[src/rtl/count_event_monitor_pkg.sv]
// ---------------------------------------------------------------------------
// count_mon_pkg
// Shared types and default sizes for the count_event_monitor slice.
//   mon_state_t  : matcher FSM states (IDLE / ARMED / HIT)
//   step_class_t : classification of one counter step
//   DEF_WIDTH    : default width of the monitored counter value
//   DEF_WRAP_W   : default width of the saturating wrap counter
// ---------------------------------------------------------------------------
package count_mon_pkg;

  localparam int DEF_WIDTH  = 32'd4;
  localparam int DEF_WRAP_W = 32'd8;

  typedef enum logic [1:0] {
    IDLE  = 2'd0,
    ARMED = 2'd1,
    HIT   = 2'd2
  } mon_state_t;

  typedef enum logic [1:0] {
    STEP_HOLD = 2'd0,
    STEP_INC  = 2'd1,
    STEP_DEC  = 2'd2,
    STEP_ILL  = 2'd3
  } step_class_t;

endpackage

[src/rtl/count_event_monitor_if.sv]
// ---------------------------------------------------------------------------
// count_event_monitor_if
// Valid/ready match-event channel leaving the monitor.
//   evt_valid : match event pending (producer -> consumer)
//   evt_ready : consumer accepts the event (consumer -> producer)
//   evt_q     : counter value captured at the match
// Modports: master = event producer (the monitor), slave = event consumer.
// ---------------------------------------------------------------------------
interface count_event_monitor_if #(
  parameter int WIDTH = 32'd4
);
  logic             evt_valid;
  logic             evt_ready;
  logic [WIDTH-1:0] evt_q;

  modport master (output evt_valid, output evt_q, input evt_ready);
  modport slave  (input evt_valid, input evt_q, output evt_ready);
endinterface

[src/rtl/count_event_monitor_step_detect.sv]
// ---------------------------------------------------------------------------
// count_step_detect
// Purely combinational classification of one counter step.
//   q_in       : current counter value
//   q_d        : counter value sampled on the previous clock
//   primed     : 0 during the first cycle after reset (q_d not yet valid)
//   step_class : HOLD / INC / DEC / ILL
//   wrap       : legal step crossing the all-ones/zero boundary
// Build option: COUNT_DOWN_EN makes a decrement legal (0 -> all-ones wraps).
// ---------------------------------------------------------------------------
module count_step_detect
  import count_mon_pkg::*;
#(
  parameter int WIDTH = DEF_WIDTH
) (
  input  logic [WIDTH-1:0] q_in,
  input  logic [WIDTH-1:0] q_d,
  input  logic             primed,
  output step_class_t      step_class,
  output logic             wrap
);

  localparam logic [WIDTH-1:0] ZERO = {WIDTH{1'b0}};
  localparam logic [WIDTH-1:0] ONES = {WIDTH{1'b1}};
  localparam logic [WIDTH-1:0] ONE  = {{(WIDTH-1){1'b0}}, 1'b1};

  logic [WIDTH-1:0] delta_s;

  // Modular difference between samples decides the step class
  always_comb begin
    delta_s    = q_in - q_d;
    step_class = STEP_HOLD;
    wrap       = 1'b0;
    if (!primed) begin
      // q_d still holds the reset value, so nothing is classified yet
      step_class = STEP_HOLD;
      wrap       = 1'b0;
    end else if (delta_s == ZERO) begin
      step_class = STEP_HOLD;
      wrap       = 1'b0;
    end else if (delta_s == ONE) begin
      step_class = STEP_INC;
      wrap       = (q_d == ONES);
`ifdef COUNT_DOWN_EN
    end else if (delta_s == ONES) begin
      step_class = STEP_DEC;
      wrap       = (q_d == ZERO);
`endif
    end else begin
      step_class = STEP_ILL;
      wrap       = 1'b0;
    end
  end

endmodule

[src/rtl/count_event_monitor.sv]
// ---------------------------------------------------------------------------
// count_event_monitor
// Supervises a WIDTH-bit counter: classifies every step, counts wraps into a
// saturating extension counter, flags illegal steps and raises a handshaked
// event when an armed {wraps, q} target is reached.
// Ports:
//   clk, reset          : clock, synchronous active-high reset
//   q_in                : monitored counter value
//   clr_stat            : clears wrap_cnt, wrap_ovf, err_sticky
//   arm / cancel        : arm (latching tgt_q, tgt_wraps) / disarm the matcher
//   tgt_q, tgt_wraps    : match target (wraps counted relative to arm time)
//   tc                  : previous sample was all-ones
//   wrap_pulse          : one-cycle pulse per legal wrap
//   wrap_cnt, wrap_ovf  : saturating wrap count, sticky overflow
//   err_pulse/err_sticky: illegal-step pulse and sticky flag
//   armed               : matcher waiting for its target
//   evt                 : valid/ready event channel (master side)
//   dir_down            : only with COUNT_DOWN_EN; last non-hold step was down
// Build option: COUNT_DOWN_EN (decrements legal, adds dir_down).
// ---------------------------------------------------------------------------
module count_event_monitor
  import count_mon_pkg::*;
#(
  parameter int WIDTH  = DEF_WIDTH,
  parameter int WRAP_W = DEF_WRAP_W
) (
  input  logic                 clk,
  input  logic                 reset,
  input  logic [WIDTH-1:0]     q_in,
  input  logic                 clr_stat,
  input  logic                 arm,
  input  logic                 cancel,
  input  logic [WIDTH-1:0]     tgt_q,
  input  logic [WRAP_W-1:0]    tgt_wraps,
  output logic                 tc,
  output logic                 wrap_pulse,
  output logic [WRAP_W-1:0]    wrap_cnt,
  output logic                 wrap_ovf,
  output logic                 err_pulse,
  output logic                 err_sticky,
  output logic                 armed,
  count_event_monitor_if.master evt
`ifdef COUNT_DOWN_EN
  ,
  output logic                 dir_down
`endif
);

  localparam logic [WIDTH-1:0]  Q_ZERO   = {WIDTH{1'b0}};
  localparam logic [WIDTH-1:0]  Q_ONES   = {WIDTH{1'b1}};
  localparam logic [WRAP_W-1:0] W_ZERO   = {WRAP_W{1'b0}};
  localparam logic [WRAP_W-1:0] W_ONE    = {{(WRAP_W-1){1'b0}}, 1'b1};
  localparam logic [WRAP_W-1:0] WRAP_MAX = {WRAP_W{1'b1}};

  // Sampling / statistics registers
  logic [WIDTH-1:0]  samp_q, samp_d;
  logic              primed_q, primed_d;
  logic              tc_q, tc_d;
  logic              wrap_pulse_q, wrap_pulse_d;
  logic [WRAP_W-1:0] wrap_cnt_q, wrap_cnt_d;
  logic              wrap_ovf_q, wrap_ovf_d;
  logic              err_pulse_q, err_pulse_d;
  logic              err_sticky_q, err_sticky_d;

  // Matcher registers
  mon_state_t        state_q, state_d;
  logic [WRAP_W-1:0] arm_wraps_q, arm_wraps_d;
  logic [WIDTH-1:0]  tgt_val_q, tgt_val_d;
  logic [WRAP_W-1:0] tgt_wraps_q, tgt_wraps_d;
  logic              armed_q, armed_d;
  logic              evt_valid_q, evt_valid_d;
  logic [WIDTH-1:0]  evt_data_q, evt_data_d;

  // Combinational helpers
  step_class_t       step_class_s;
  logic              wrap_s;
  logic              ill_s;
  logic [WRAP_W-1:0] arm_wraps_inc_s;
  logic              match_s;
  logic              arm_accept_s;
  logic              hit_entry_s;
  logic              handshake_s;

  count_step_detect #(.WIDTH(WIDTH)) u_step (
    .q_in       (q_in),
    .q_d        (samp_q),
    .primed     (primed_q),
    .step_class (step_class_s),
    .wrap       (wrap_s)
  );

  assign ill_s = (step_class_s == STEP_ILL);

  // Next values of the sample, pulse and statistics registers
  always_comb begin
    samp_d       = q_in;
    primed_d     = 1'b1;
    tc_d         = (q_in == Q_ONES);
    wrap_pulse_d = wrap_s;
    err_pulse_d  = ill_s;
    wrap_cnt_d   = wrap_cnt_q;
    wrap_ovf_d   = wrap_ovf_q;
    err_sticky_d = err_sticky_q;
    if (clr_stat) begin
      // a wrap in the same cycle is deliberately lost
      wrap_cnt_d   = W_ZERO;
      wrap_ovf_d   = 1'b0;
      err_sticky_d = 1'b0;
    end else begin
      if (wrap_s) begin
        if (wrap_cnt_q == WRAP_MAX) begin
          wrap_ovf_d = 1'b1;
        end else begin
          wrap_cnt_d = wrap_cnt_q + W_ONE;
        end
      end else begin
        wrap_cnt_d = wrap_cnt_q;
      end
      if (ill_s) begin
        err_sticky_d = 1'b1;
      end else begin
        err_sticky_d = err_sticky_q;
      end
    end
  end

  // Sample, pulse and statistics registers
  always_ff @(posedge clk) begin
    if (reset) begin
      samp_q       <= Q_ZERO;
      primed_q     <= 1'b0;
      tc_q         <= 1'b0;
      wrap_pulse_q <= 1'b0;
      wrap_cnt_q   <= W_ZERO;
      wrap_ovf_q   <= 1'b0;
      err_pulse_q  <= 1'b0;
      err_sticky_q <= 1'b0;
    end else begin
      samp_q       <= samp_d;
      primed_q     <= primed_d;
      tc_q         <= tc_d;
      wrap_pulse_q <= wrap_pulse_d;
      wrap_cnt_q   <= wrap_cnt_d;
      wrap_ovf_q   <= wrap_ovf_d;
      err_pulse_q  <= err_pulse_d;
      err_sticky_q <= err_sticky_d;
    end
  end

  // Match compare sees arm_wraps already bumped by a wrap in this cycle
  assign arm_wraps_inc_s = (wrap_s && (arm_wraps_q != WRAP_MAX)) ? (arm_wraps_q + W_ONE)
                                                                  : arm_wraps_q;
  assign match_s     = (q_in == tgt_val_q) && (arm_wraps_inc_s == tgt_wraps_q) && primed_q;
  assign handshake_s = evt_valid_q && evt.evt_ready;

  // Matcher next-state logic: cancel beats arm, arm beats a match
  always_comb begin
    state_d      = state_q;
    arm_accept_s = 1'b0;
    hit_entry_s  = 1'b0;
    case (state_q)
      IDLE: begin
        if (arm) begin
          state_d      = ARMED;
          arm_accept_s = 1'b1;
        end else begin
          state_d = IDLE;
        end
      end
      ARMED: begin
        if (cancel) begin
          state_d = IDLE;
        end else if (arm) begin
          state_d      = ARMED;
          arm_accept_s = 1'b1;
        end else if (match_s) begin
          state_d     = HIT;
          hit_entry_s = 1'b1;
        end else begin
          state_d = ARMED;
        end
      end
      HIT: begin
        if (handshake_s) begin
          state_d = IDLE;
        end else begin
          state_d = HIT;
        end
      end
      default: begin
        state_d = IDLE;
      end
    endcase
  end

  // Matcher outputs and target/arm_wraps datapath
  always_comb begin
    tgt_val_d   = tgt_val_q;
    tgt_wraps_d = tgt_wraps_q;
    arm_wraps_d = arm_wraps_q;
    evt_valid_d = evt_valid_q;
    evt_data_d  = evt_data_q;
    armed_d     = (state_d == ARMED);
    if (arm_accept_s) begin
      tgt_val_d   = tgt_q;
      tgt_wraps_d = tgt_wraps;
      arm_wraps_d = W_ZERO;
    end else if (state_q == ARMED) begin
      arm_wraps_d = arm_wraps_inc_s;
    end else begin
      arm_wraps_d = arm_wraps_q;
    end
    if (hit_entry_s) begin
      evt_valid_d = 1'b1;
      evt_data_d  = q_in;
    end else if (handshake_s) begin
      evt_valid_d = 1'b0;
    end else begin
      evt_valid_d = evt_valid_q;
    end
  end

  // Matcher state and output registers
  always_ff @(posedge clk) begin
    if (reset) begin
      state_q     <= IDLE;
      arm_wraps_q <= W_ZERO;
      tgt_val_q   <= Q_ZERO;
      tgt_wraps_q <= W_ZERO;
      armed_q     <= 1'b0;
      evt_valid_q <= 1'b0;
      evt_data_q  <= Q_ZERO;
    end else begin
      state_q     <= state_d;
      arm_wraps_q <= arm_wraps_d;
      tgt_val_q   <= tgt_val_d;
      tgt_wraps_q <= tgt_wraps_d;
      armed_q     <= armed_d;
      evt_valid_q <= evt_valid_d;
      evt_data_q  <= evt_data_d;
    end
  end

`ifdef COUNT_DOWN_EN
  logic dir_down_q, dir_down_d;

  // Direction remembers the last non-hold legal step
  always_comb begin
    if (step_class_s == STEP_DEC) begin
      dir_down_d = 1'b1;
    end else if (step_class_s == STEP_INC) begin
      dir_down_d = 1'b0;
    end else begin
      dir_down_d = dir_down_q;
    end
  end

  // Direction register
  always_ff @(posedge clk) begin
    if (reset) begin
      dir_down_q <= 1'b0;
    end else begin
      dir_down_q <= dir_down_d;
    end
  end

  assign dir_down = dir_down_q;
`endif

  assign tc            = tc_q;
  assign wrap_pulse    = wrap_pulse_q;
  assign wrap_cnt      = wrap_cnt_q;
  assign wrap_ovf      = wrap_ovf_q;
  assign err_pulse     = err_pulse_q;
  assign err_sticky    = err_sticky_q;
  assign armed         = armed_q;
  assign evt.evt_valid = evt_valid_q;
  assign evt.evt_q     = evt_data_q;

endmodule

[src/flat_wrapper.sv]
// flat-port wrapper written by rule: the top's interface ports become plain ports
module count_event_monitor_flat import count_mon_pkg::*;
#(
  parameter int WIDTH  = DEF_WIDTH,
  parameter int WRAP_W = DEF_WRAP_W
)
  (clk, reset, q_in, clr_stat, arm, cancel, tgt_q, tgt_wraps, tc, wrap_pulse, wrap_cnt, wrap_ovf, err_pulse, err_sticky, armed, evt_evt_valid, evt_evt_q, evt_evt_ready);
  count_event_monitor_if #(.WIDTH(WIDTH)) evt_i ();
  input  logic clk;
  input  logic reset;
  input  logic [WIDTH-1:0] q_in;
  input  logic clr_stat;
  input  logic arm;
  input  logic cancel;
  input  logic [WIDTH-1:0] tgt_q;
  input  logic [WRAP_W-1:0] tgt_wraps;
  output logic tc;
  output logic wrap_pulse;
  output logic [WRAP_W-1:0] wrap_cnt;
  output logic wrap_ovf;
  output logic err_pulse;
  output logic err_sticky;
  output logic armed;
  output wire logic [$bits(evt_i.evt_valid)-1:0] evt_evt_valid;
  output wire logic [$bits(evt_i.evt_q)-1:0] evt_evt_q;
  input wire logic [$bits(evt_i.evt_ready)-1:0] evt_evt_ready;
  assign evt_evt_valid = evt_i.evt_valid;
  assign evt_evt_q = evt_i.evt_q;
  assign evt_i.evt_ready = evt_evt_ready;
  count_event_monitor #(.WIDTH(WIDTH), .WRAP_W(WRAP_W)) u_core (.clk(clk), .reset(reset), .q_in(q_in), .clr_stat(clr_stat), .arm(arm), .cancel(cancel), .tgt_q(tgt_q), .tgt_wraps(tgt_wraps), .tc(tc), .wrap_pulse(wrap_pulse), .wrap_cnt(wrap_cnt), .wrap_ovf(wrap_ovf), .err_pulse(err_pulse), .err_sticky(err_sticky), .armed(armed), .evt(evt_i));
endmodule
[config.mk]
export PLATFORM = ihp-sg13g2
export DESIGN_NAME = count_event_monitor_flat
export DESIGN_NICKNAME = d
export VERILOG_FILES = /design/src/rtl/count_event_monitor_pkg.sv /design/src/rtl/count_event_monitor_if.sv /design/src/rtl/count_event_monitor_step_detect.sv /design/src/rtl/count_event_monitor.sv /design/src/flat_wrapper.sv
export SDC_FILE = /design/constraint.sdc
export NUM_CORES = 1
export LEC_CHECK = 0
export BUFFER_PORTS_ARGS = -buffer_cell sg13g2_buf_2
export CAP_MARGIN = 20
export CORE_UTILIZATION = 50
export CTS_BUF_LIST = sg13g2_buf_4 sg13g2_buf_8 sg13g2_buf_16
export DETAILED_ROUTE_END_ITERATION = 6
export GPL_TIMING_DRIVEN = 0
export PLACE_DENSITY = 0.76
export SLEW_MARGIN = 20
export SYNTH_ARGS = -nofsm -noshare
export SYNTH_HDL_FRONTEND = slang
export SYNTH_HIERARCHICAL = 1
export SYNTH_SLANG_ARGS = --single-unit
[constraint.sdc]
create_clock -name clk -period 1.8 [get_ports clk]
set_clock_uncertainty 0.1 [all_clocks]
set_input_delay 0.09 -clock clk [delete_from_list [all_inputs] [get_ports clk]]
set_output_delay 0.09 -clock clk [all_outputs]
set_load 0.05 [all_outputs]
==> results of run 1 <==
[cell families after synthesis]
logic type | Yosys count | synth area share [%]
AOI/OAI and AO/OA | 41 | 8.787
xor gates and xnor gates | 16 | 5.089
buffers and inverters | 21 | 4.016
DFF | 45 | 48.31
muxes | 8 | 3.181
other | 1 | 0.1590
and+or+nand+nor | 150 | 30.46
[worst paths after layout]
| path | start | end | slack [ns] | cells after the start |
|---|---|---|---|---|
| max | u_core/samp_q[0] | u_core/evt.evt_valid | -0.21 | 12 |
| min | clr_stat | u_core/wrap_cnt[0] | 0.03 | 4 |
| max reg2reg | u_core/samp_q[0] | u_core/evt.evt_valid | -0.21 | 12 |
| min reg2reg | u_core/wrap_ovf | u_core/wrap_ovf | 0.19 | 2 |
[power by group]
group	switching, uW	internal [uW]
registers	12.7	1380
logic	85.2	76.0
clock network	225	189
[tightest hold or removal path: stages]
cell and delay (ns):
sg13g2_buf_2 0.05, sg13g2_or2_1 0.06, sg13g2_buf_1 0.08, sg13g2_nor2_1 0.04
[through the flow]
step	hold WS (ns)	setup slack (ns)	std cells	total power [uW]
floorplan	0.08377	0.003182	326	1485
global placement	0.1604	-0.2495	365	1524
detailed placement	0.1645	-0.4125	377	1532
CTS	0.01940	-0.2217	430	1970
global route	0.02465	-0.3800	424	2028
finish	0.02962	-0.2103	424	1964
[final cells by class]
cell class	instances	area [um^2]
fill	435	2673
buffer	13	141.5
multi-input combinational	215	2217
timing repair buffer	86	869.1
inverter	8	43.55
clock buffer	9	130.6
clock inverter	3	16.33
sequential	45	2205
tie	45	326.6
[metal layers]
layer / GRT usage (%) / share of wire (%) / vias to the layer above
Metal5: 0 / 0.30 / -
Metal1: - / - / 1247
Metal4: 0.3837 / 6.1 / 3
Metal2: 21.05 / 55 / 1031
Metal3: 10.41 / 39 / 105
[sequential cells by signal, summed over array words and instances, names as in the netlist]
register	cells
u_core/armed	1
u_core/tgt_val_q	4
u_core/evt.evt_valid	1
u_core/primed_q	1
u_core/tc	1
u_core/state_q	1
u_core/err_pulse	1
u_core/wrap_pulse	1
u_core/evt.evt_q	4
u_core/tgt_wraps_q	8
u_core/arm_wraps_q	8
u_core/samp_q	4
u_core/wrap_cnt	8
u_core/wrap_ovf	1
u_core/err_sticky	1
[Yosys cell counts]
cell / number / share of area [%]
sg13g2_a21o_1: 2 / 0.56
sg13g2_a21oi_1: 26 / 5.2
sg13g2_a21oi_2: 1 / 0.32
sg13g2_a221oi_1: 3 / 0.95
sg13g2_and2_1: 6 / 1.2
sg13g2_and3_1: 4 / 1.1
sg13g2_and4_1: 8 / 2.5
sg13g2_buf_1: 7 / 1.1
sg13g2_buf_2: 3 / 0.60
sg13g2_buf_4: 1 / 0.32
sg13g2_buf_8: 2 / 1.0
sg13g2_dfrbpq_1: 45 / 48
sg13g2_inv_1: 8 / 0.95
sg13g2_mux2_1: 8 / 3.2
sg13g2_nand2_1: 39 / 6.2
sg13g2_nand2b_1: 8 / 1.6
sg13g2_nand3_1: 8 / 1.6
sg13g2_nand3b_1: 6 / 1.7
sg13g2_nand4_1: 12 / 2.9
sg13g2_nor2_1: 24 / 3.8
sg13g2_nor2b_1: 17 / 3.4
sg13g2_nor2b_2: 2 / 0.56
sg13g2_nor3_1: 5 / 0.99
sg13g2_nor4_1: 3 / 0.72
sg13g2_nor4_2: 1 / 0.48
sg13g2_o21ai_1: 9 / 1.8
sg13g2_or2_1: 3 / 0.60
sg13g2_or3_1: 3 / 0.83
sg13g2_or4_1: 1 / 0.32
sg13g2_tiehi: 1 / 0.16
sg13g2_xnor2_1: 4 / 1.3
sg13g2_xor2_1: 12 / 3.8
[repair_timing]
action / 4_1_cts / 5_1_grt
setup buffers: 27 / 4
endpoints found under the hold margin: 19 / 0
setup endpoints to repair: 19 / 20
resized for setup: 6 / 6
hold buffers: 18 / 0
pin swaps: 12 / 9
==> Flow_metrics.wiki, run 1 <==
{| class="wikitable"
! Metric !! Value
|-
| Outcome || finished, violations left
|-
| Violated checks || setup timing
|-
| Final Max Tran Viols || 0
|-
| Clock sinks || 45
|-
| Area grow syn2layout || 30.38%
|-
| Pins over their fanout limit || 0
|-
| Areal power density over the cells || 330.0 nW/um^2
|-
| Number of DRC violations after detailed-routing iteration 0 || 111
|-
| Endpoints failing hold || 0
|-
| Global-route wire length before repair || 14.79 mm
|-
| Via count || 2,386
|-
| Count of nets after finishing || 445
|-
| Metal2 wire length || 5.055 mm
|-
| Static leakage || 0.1956 uW
|-
| WP buf/inv || 3
|-
| Portion of the post-synthesis area used by sequential elements || 48.31%
|-
| Classification of the worst-slack hold path || primary input to flip-flop
|-
| Router iterations before antenna repair || 4
|-
| Total negative slack || -1.311 ns
|-
| Standard cell with the maximum stage delay on the critical path || sg13g2_dfrbpq_1
|-
| Total setup violations reported at the end of the flow || 7
|-
| Number of clock buffers inserted by TritonCTS || 9
|-
| Number of well-tap cells placed || 0
|-
| Rows || 24
|-
| Top library cells by usage in the layout, fill and taps aside || sg13g2_buf_2, sg13g2_dfrbpq_1, sg13g2_tiehi
|-
| Effective utilization at floorplan || 52.93%
|-
| Kind of cell with the highest combined delay on the critical path || simple AND/OR/NAND/NOR gates
|-
| CP Cell Sequence || nor2b_2 > nand4_1 > nor4_2 > buf_2 > and3_1 > nand4_1 > mux2_1 > nor4_2 > nand4_1 > buf_4 > buf_2 > a21oi_2
|-
| Floorplan die width || 130.5 um
|-
| Master cell of the clock root buffer || sg13g2_buf_4
|-
| Max capacitance violation total || 0
|-
| # port buffers || 39
|-
| CP required || 1.80 ns
|-
| Deepest level of the CTS H-tree || 3
|-
| Number of antenna violations at the first check in global routing || 0
|-
| Worst path arrival time || 2.01 ns
|-
| Final Core Density || 69.00%
|-
| Drt total wl || 9.227 mm
|-
| Core region area || 8622 um^2
|-
| Worst max-slew margin expressed relative to the limit || 90.11%
|-
| Setup repair after global routing missed its margin || true
|-
| Type of origin of the critical path || flip-flop
|-
| Cell with the most instances on the worst path || sg13g2_nand4_1
|-
| Mean number of vias per cell || 5.627
|-
| # diodes || 0
|-
| Total of warnings raised by yosys || 5
|-
| Worst Path Max Fanout || 6
|-
| Worst-skew pair later-pin latency || 0.23 ns
|-
| Register bit total from synthesis || 45
|-
| Number of global-route vias before repair || 2,364
|-
| I/O pin cnt || 41
|-
| Pin count of the biggest net entering global routing || 9
|-
| Total gr overflow || 0
|-
| Endpoint type of the worst setup path || flip-flop
|-
| CTS tree || done
|-
| Final HPWL from detailed placement || 6.456 mm
|-
| Global router's overall resource usage || 7.597%
|-
| Max stage delay on crit path || 0.18 ns
|-
| Worst Tran Pin Value || 0.2480 ns
|-
| Design Area, Final || 5949 um^2
|-
| Die Span Y || 130.5 um
|-
| Placement Cell Area || 5336 um^2
|-
| Residual antenna-violating net count after detailed routing || 0
|-
| PnR worst setup slack || -0.2103 ns
|-
| Average wire per cell in the routed design || 21.76 um
|-
| Area enclosed by the die boundary || 17,040 um^2
|-
| Peak supply drop || 3.746 mV
|-
| Number of instances in the synthesized netlist || 282
|-
| Worst Path Class, Setup || flip-flop to flip-flop
|-
| Ratio of cells with drive above 1 in the final layout || 16.51%
|-
| Tcrit/Tclk final || 111.7%
|-
| Per-instance average area after synthesis || 16.18 um^2
|-
| Yosys cell types || 32
|-
| Clock-pin transition on the worst setup and hold timing paths || 0.05 ns
|-
| Length of routed Metal3 wiring || 3.582 mm
|-
| Final Critical Period || 2.010 ns
|-
| Routability congestion estimate || 0.5019
|-
| Drc violations || 0
|-
| Max Fclk || 497.4 MHz
|-
| Metal4 Wirelength || 560 um
|-
| Total standard cell area after synthesis || 4563 um^2
|-
| Buffer levels on the longest clock path || 2
|}
Power figures use the tool's default switching activity.
==> run 2: changes to the inputs <==
- REMOVE_ABC_BUFFERS: unset -> 1
- SYNTH_HIERARCHICAL: 1 -> unset
==> Flow_metrics.wiki, run 2 <==
{| class="wikitable"
! Metric !! Value
|-
| Floorplan die width || 128.4 um (-1.6%)
|-
| Area grow syn2layout || 29.37%
|-
| Clock-pin transition on the worst setup and hold timing paths || 0.04 ns (about the same)
|-
| Max capacitance violation total || 0 (unchanged)
|-
| Total setup violations reported at the end of the flow || 6 (-1)
|-
| Placement Cell Area || 5030 um^2 (-5.7%)
|-
| Most numerous cell in the Yosys netlist || sg13g2_dfrbpq_1
|-
| Ratio of cells with drive above 1 in the final layout || 15.17% (-1.3 points)
|-
| Post-synthesis cell type with the largest combined area || sg13g2_dfrbpq_1
|-
| CP Cell Sequence || nor2b_2 > nand4_1 > buf_1 > a21oi_1 > and4_1 > a221oi_1 > a22oi_1 > nand4_1 > buf_4 > mux2_1
|-
| Setup repair after global routing missed its margin || true
|-
| CTS tree || done
|-
| Tcrit/Tclk final || 107.0% (-4.7 points)
|-
| Residual antenna-violating net count after detailed routing || 0 (unchanged)
|-
| Per-instance average area after synthesis || 16.04 um^2 (-0.90%)
|-
| Final Core Density || 66.80% (-2.2 points)
|-
| Total of warnings raised by yosys || 1 (-4)
|-
| Most common cell after layout, fill and taps aside || sg13g2_tiehi
|-
| Master cell of the clock root buffer || sg13g2_buf_4
|-
| Final Max Tran Viols || 0 (unchanged)
|-
| Total standard cell area after synthesis || 4362 um^2 (-4.4%)
|-
| Number of clock buffers inserted by TritonCTS || 9 (unchanged)
|-
| Rows || 24 (unchanged)
|-
| Drt total wl || 8.111 mm (-12%)
|-
| Area enclosed by the die boundary || 16,490 um^2 (-3.2%)
|-
| Endpoint type of the worst setup path || flip-flop
|-
| Pin count of the biggest net entering global routing || 9 (unchanged)
|-
| # diodes || 0 (unchanged)
|-
| Synth top area share || 50.54% (+2.2 points)
|-
| Cell types with the highest counts after synthesis || sg13g2_dfrbpq_1, sg13g2_nand2_1, sg13g2_nor2_1
|-
| Final Hold Slack || 0.05599 ns (+0.02638 ns)
|-
| Register bit total from synthesis || 45 (unchanged)
|-
| Total gr overflow || 0 (unchanged)
|-
| Placement Setup Slack || -0.5637 ns (-0.1512 ns)
|-
| Endpoints failing hold || 0 (unchanged)
|-
| Worst Path Max Fanout || 6 (unchanged)
|-
| Buffer levels on the longest clock path || 2 (unchanged)
|-
| Count of nets after finishing || 423 (-4.9%)
|-
| I/O pin cnt || 41 (unchanged)
|-
| Type of origin of the critical path || flip-flop
|-
| Final Critical Period || 1.926 ns (-0.08418 ns)
|-
| Total negative slack || -0.6909 ns (+0.6204 ns)
|-
| Pins over their fanout limit || 0 (unchanged)
|-
| CP required || 1.82 ns (+0.02 ns)
|-
| Max Fclk || 519.2 MHz (+4.4%)
|-
| Length of routed Metal3 wiring || 3.193 mm (-11%)
|-
| Worst reg-to-reg setup slack || -0.13 ns (+0.08 ns)
|-
| Deepest level of the CTS H-tree || 3 (unchanged)
|-
| Metal4 Wirelength || 265 um (-53%)
|-
| Core region area || 8448 um^2 (-2.0%)
|-
| Classification of the worst-slack hold path || primary input to flip-flop
|-
| Router iterations before antenna repair || 4 (unchanged)
|-
| Average wire per cell in the routed design || 20.18 um (-7.3%)
|-
| Number of instances in the synthesized netlist || 272 (-3.5%)
|-
| Cell with the most instances on the worst path || sg13g2_nand4_1
|-
| Clock sinks || 45 (unchanged)
|-
| Top area cells in the synthesized netlist || sg13g2_dfrbpq_1, sg13g2_nand2_1, sg13g2_xnor2_1
|-
| Violated checks || setup timing
|-
| Top library cells by usage in the layout, fill and taps aside || sg13g2_tiehi, sg13g2_dfrbpq_1, sg13g2_nand2_1, sg13g2_buf_2, sg13g2_nor2_1
|-
| Areal power density over the cells || 346.1 nW/um^2 (+4.9%)
|-
| Final HPWL from detailed placement || 5.946 mm (-7.9%)
|-
| Global router's overall resource usage || 6.990% (-0.61 points)
|-
| Outcome || finished, violations left
|-
| # port buffers || 40 (+2.6%)
|-
| Drc violations || 0 (unchanged)
|-
| Peak supply drop || 3.540 mV (-5.5%)
|-
| Worst max-slew margin expressed relative to the limit || 90.19% (about the same)
|-
| # fillers || 423 (-2.8%)
|-
| PnR worst setup slack || -0.1261 ns (+0.08418 ns)
|-
| Max stage delay on crit path || 0.21 ns (+0.03 ns)
|-
| Routability congestion estimate || 0.5002 (-0.34%)
|-
| Global-route wire length before repair || 12.77 mm (-14%)
|-
| Portion of the post-synthesis area used by sequential elements || 50.54% (+2.2 points)
|-
| Worst-skew pair later-pin latency || 0.24 ns (about the same)
|-
| Metal2 wire length || 4.626 mm (-8.5%)
|-
| Mean number of vias per cell || 5.269 (-6.4%)
|-
| Design Area, Final || 5643 um^2 (-5.2%)
|-
| Die Span Y || 128.4 um (-1.6%)
|-
| Number of antenna violations at the first check in global routing || 0 (unchanged)
|-
| Effective utilization at floorplan || 51.63% (-1.3 points)
|-
| Yosys cell types || 28 (-13%)
|-
| Worst Path Class, Setup || flip-flop to flip-flop
|-
| Via count || 2,118 (-11%)
|-
| Number of global-route vias before repair || 2,132 (-9.8%)
|-
| Standard cell with the maximum stage delay on the critical path || sg13g2_a21oi_1
|-
| Number of well-tap cells placed || 0 (unchanged)
|-
| Worst Tran Pin Value || 0.2460 ns (-0.001972 ns)
|-
| Worst path arrival time || 1.95 ns (-0.06 ns)
|-
| Number of DRC violations after detailed-routing iteration 0 || 94 (-15%)
|-
| Static leakage || 0.2035 uW (+4.0%)
|-
| Predominant post-synthesis flop cell || sg13g2_dfrbpq_1
|}
-- run 2: cell count changes after synthesis, moves of 4 or more --
cell,change
sg13g2_nand4_1,-5
sg13g2_and2_1,+6
sg13g2_and4_1,-4
sg13g2_mux2_1,-4
sg13g2_inv_1,+7
sg13g2_xor2_1,-4
sg13g2_xnor2_1,+12
sg13g2_nand2b_1,-6
sg13g2_nor2b_1,-6
sg13g2_nor2_1,+5
-- run 2: area by class of cell --
type | instances | area, um^2 | share of cell area [%]
Sequential cell | 45 | 2206 | 39.10
Multi-Input combinational cell | 202 | 2014 | 35.69
Inverter | 15 | 81.65 | 1.447
Timing Repair Buffer | 83 | 867.3 | 15.37
Clock buffer | 9 | 130.6 | 2.315
Tie cell | 45 | 326.6 | 5.788
Clock inverter | 3 | 16.33 | 0.2894
-- run 2: cells by family after synthesis --
family / count (synthesis) / share of synthesized area (%)
and+or+nand+nor: 136 / 27.08
DFF: 45 / 50.54
AOI/OAI and AO/OA: 38 / 8.693
xor gates and xnor gates: 24 / 7.987
buffers and inverters: 24 / 3.869
muxes: 4 / 1.664
other: 1 / 0.1664
-- run 2: layer usage --
layer   GRT usage (%)  vias up  share of wire (%)
Metal4         0.2020        4                3.3
Metal2          18.56      907                 57
Metal5              0        -               0.31
Metal3          10.22       52                 39
Metal1              -     1155                  -
-- run 2: path summary, 6_finish.rpt --
path                                  startpoint                     to  depth (start not counted)
worst max-delay path            u_core.samp_q[1]    u_core.evt.evt_q[0]                         10
worst min-delay path                       reset  u_core.tgt_wraps_q[6]                          3
worst max register to register  u_core.samp_q[1]    u_core.evt.evt_q[0]                         10
worst min register to register   u_core.wrap_ovf        u_core.wrap_ovf                          2
-- run 2: what timing repair did --
action / 4_1_cts / 5_1_grt
gates resized for setup: 1 / 9
setup buffers: 7 / 6
endpoints found under the setup margin: 7 / 8
hold buffers: 20 / 0
gates cloned: 0 / 0
hold endpoints to repair: 20 / 0
pin swaps: 6 / 8
-- run 2: power by group --
part | internal, uW | total (uW) | switching, uW
Clock | 189 | 411 | 222
Combinational | 72.8 | 153 | 80.5
Sequential | 1380 | 1390 | 12.8
-- run 2: metrics by stage --
step	power (uW)	std cells
after floorplan	1476	307
final	1953	402
after detailed placement	1525	357
after global placement	1515	347
after global routing	2016	402
after CTS	1957	396
-- run 2: critical path: cells and delay by family (launching register included) --
kind                   cells  cell delay (ns)
buffers and inverters      2             0.26
AND/OR/NAND/NOR            4             0.72
AO/OA/AOI/OAI              3             0.40
flip-flops                 1             0.20
multiplexers               1             0.14
==> run 3: changes to the inputs <==
- REMOVE_ABC_BUFFERS: 1 -> unset
==> Flow_metrics.wiki, run 3 (synthesized netlist as in run 2, its figures left out) <==
{| class="wikitable"
! Metric !! Value
|-
| Outcome || finished, violations left
|-
| Violated checks || setup timing
|-
| Launching point of the worst reg2reg path || u_core.samp_q[3]
|-
| Number of clock buffers inserted by TritonCTS || 9 (unchanged)
|-
| Final HPWL from detailed placement || 6.132 mm (+3.1%)
|-
| Core region area || 8448 um^2 (unchanged)
|-
| Die Span Y || 128.4 um (unchanged)
|-
| Clock sinks || 45 (unchanged)
|-
| Deepest level of the CTS H-tree || 3 (unchanged)
|-
| # port buffers || 39 (-2.5%)
|-
| Drt total wl || 9.105 mm (+12%)
|-
| Worst path arrival time || 2.10 ns (+0.15 ns)
|-
| Design Area, Final || 5848 um^2 (+3.6%)
|-
| Area enclosed by the die boundary || 16,490 um^2 (unchanged)
|-
| Tcrit/Tclk final || 115.8% (+8.8 points)
|-
| CTS tree || done
|-
| Worst Path Max Fanout || 6 (unchanged)
|-
| Switch Pwr || 333.9 uW (+5.9%)
|-
| Max stage delay on crit path || 0.19 ns (-0.02 ns)
|-
| Count of nets after finishing || 446 (+5.4%)
|-
| # diodes || 0 (unchanged)
|-
| Peak supply drop || 3.536 mV (-0.12%)
|-
| Power consumption || 1982 uW (+1.5%)
|-
| Total internal power || 1648 uW (+0.62%)
|-
| Mean number of vias per cell || 5.424 (+2.9%)
|-
| Worst-skew pair later-pin latency || 0.23 ns (about the same)
|-
| Total gr overflow || 0 (unchanged)
|-
| CP Cell Sequence || xnor2_1 > buf_1 > buf_1 > or3_1 > a221oi_1 > buf_4 > buf_8 > buf_1 > a21oi_1 > nor4_1 > a22oi_1 > nand4_1 > buf_4 > mux2_1
|-
| I/O pin cnt || 41 (unchanged)
|-
| Average wire per cell in the routed design || 21.42 um (+6.2%)
|-
| Length of routed Metal3 wiring || 3.554 mm (+11%)
|-
| Via count || 2,305 (+8.8%)
|-
| Area grow syn2layout || 34.07%
|-
| Global-route wire length before repair || 14.36 mm (+12%)
|-
| Rows || 24 (unchanged)
|-
| Final Max Tran Viols || 0 (unchanged)
|-
| Standard cell with the maximum stage delay on the critical path || sg13g2_dfrbpq_1
|-
| Sequential Area || 2208 um^2 (about the same)
|-
| Placement Setup Slack || -0.3856 ns (+0.1781 ns)
|-
| Metal4 Wirelength || 444 um (+68%)
|-
| Share of total power in sequential cells || 70.1% (-1.0 points)
|-
| Final Hold Slack || 0.01515 ns (-0.04084 ns)
|-
| Buffer levels on the longest clock path || 2 (unchanged)
|-
| Number of well-tap cells placed || 0 (unchanged)
|-
| Clock group share of total power || 21.1% (about the same)
|-
| Static leakage || 0.1939 uW (-4.7%)
|-
| Setup repair after global routing missed its margin || true
|-
| Highest layer used for signal routing || Metal4
|-
| R2r worst-path depth || 14 (+4)
|-
| Number of global-route vias before repair || 2,341 (+9.8%)
|-
| Master cell of the clock root buffer || sg13g2_buf_4
|-
| Effective utilization at floorplan || 51.63% (unchanged)
|-
| Worst reg-to-reg setup slack || -0.28 ns (-0.16 ns)
|-
| Final Critical Period || 2.084 ns (+0.1578 ns)
|-
| Residual antenna-violating net count after detailed routing || 0 (unchanged)
|-
| Worst Path Class, Setup || flip-flop to flip-flop
|-
| Drc violations || 0 (unchanged)
|-
| # fillers || 413 (-2.4%)
|-
| Start point of the critical path || u_core.samp_q[3]
|-
| Areal power density over the cells || 338.9 nW/um^2 (-2.1%)
|-
| PnR worst setup slack || -0.2839 ns (-0.1578 ns)
|-
| Total setup violations reported at the end of the flow || 7 (+1)
|-
| Pin count of the biggest net entering global routing || 9 (unchanged)
|-
| Combinational Power Share || 8.8% (+0.9 points)
|-
| Type of origin of the critical path || flip-flop
|-
| FF-to-FF End || u_core.evt.evt_q[1]
|-
| Endpoints failing hold || 0 (unchanged)
|-
| Worst Tran Pin Value || 0.2637 ns (+0.01766 ns)
|-
| Switch share || 16.85% (+0.71 points)
|-
| Number of antenna violations at the first check in global routing || 0 (unchanged)
|-
| Router iterations before antenna repair || 4 (unchanged)
|-
| Global router's overall resource usage || 7.813% (+0.82 points)
|-
| Clock-pin transition on the worst setup and hold timing paths || 0.05 ns (about the same)
|-
| Routability congestion estimate || 0.5368 (+7.3%)
|-
| Ratio of cells with drive above 1 in the final layout || 15.76% (+0.59 points)
|-
| Pins over their fanout limit || 0 (unchanged)
|-
| Top library cells by usage in the layout, fill and taps aside || sg13g2_tiehi, sg13g2_dfrbpq_1, sg13g2_nand2_1, sg13g2_buf_1, sg13g2_buf_2
|-
| Worst max-slew margin expressed relative to the limit || 89.48% (-0.70 points)
|-
| Max capacitance violation total || 0 (unchanged)
|-
| Floorplan die width || 128.4 um (unchanged)
|-
| Total negative slack || -1.757 ns (-1.066 ns)
|-
| Max Fclk || 479.9 MHz (-7.6%)
|-
| Endpoint type of the worst setup path || flip-flop
|-
| Most common cell after layout, fill and taps aside || sg13g2_tiehi
|-
| Metal2 wire length || 5.105 mm (+10%)
|-
| Number of DRC violations after detailed-routing iteration 0 || 116 (+23%)
|-
| CP required || 1.81 ns (about the same)
|-
| Classification of the worst-slack hold path || primary input to flip-flop
|-
| Multi-input gate area in the final layout || 2025 um^2 (+0.54%)
|-
| Crit path capture || u_core.evt.evt_q[1]
|-
| Cell with the most instances on the worst path || sg13g2_buf_1
|-
| Placement Cell Area || 5079 um^2 (+0.97%)
|}
-- run 3: cell count changes in the layout (fill, tap and decap cells not counted), sizes merged --
| cell | before | now |
|---|---|---|
| buf | 72 | 96 |
| dlygate4sd3 | 20 | 19 |
-- run 3: worst min path at each step --
| stage | to | cells past startpoint | start |
|---|---|---|---|
| final | u_core.samp_q[2] | 2 | reset |
| after global routing | u_core.samp_q[2] | 2 | reset |
| after global placement | u_core.tgt_wraps_q[5] | 3 | tgt_wraps[5] |
| after floorplan | u_core.tc | 1 | q_in[3] |
| after detailed placement | u_core.tgt_val_q[0] | 3 | tgt_q[0] |
| after CTS | u_core.samp_q[2] | 2 | reset |
-- run 3: critical path: cells and delay by family, from the launching register on --
family / cells / cell delay, ns
AO/OA/AOI/OAI: 3 / 0.38
XOR/XNOR: 1 / 0.11
buffers and inverters: 6 / 0.59
flip-flops: 1 / 0.19
multiplexers: 1 / 0.17
AND/OR/NAND/NOR: 3 / 0.43
-- run 3: layout make-up --
class | instances | share of cell area, %
Buffer | 9 | 1.489
Multi-Input combinational cell | 202 | 34.63
Clock inverter | 3 | 0.2792
Timing Repair Buffer | 97 | 16.63
Inverter | 15 | 1.396
Tie cell | 45 | 5.585
Clock buffer | 9 | 2.234
Sequential cell | 45 | 37.76
-- run 3: layer usage --
metal | up-vias | track usage [%]
Metal2 | 1024 | 20.92
Metal5 | - | 0
Metal1 | 1203 | -
Metal4 | 0 | 0.6061
Metal3 | 78 | 11.00
-- run 3: per-stage QoR --
step	utilization, %	std cells
floorplan	-	316
global placement	59.60	355
detailed placement	60.12	361
CTS	68.51	422
global route	69.22	425
finish	69.22	425
-- run 3: power groups by stage --
stage | combinational (uW) | clock, uW | sequential, uW
after floorplan | 71.9 | 0 | 1410
after global placement | 113 | 0 | 1410
after detailed placement | 119 | 0 | 1410
after CTS | 162 | 428 | 1390
after global routing | 192 | 465 | 1390
final | 174 | 419 | 1390
-- run 3: timing repair --
action,4_1_cts,5_1_grt
hold buffers,19,0
resized for setup,8,10
setup buffers,31,11
endpoints found under the setup margin,10,12
pin swaps,11,3
hold endpoints to repair,20,0
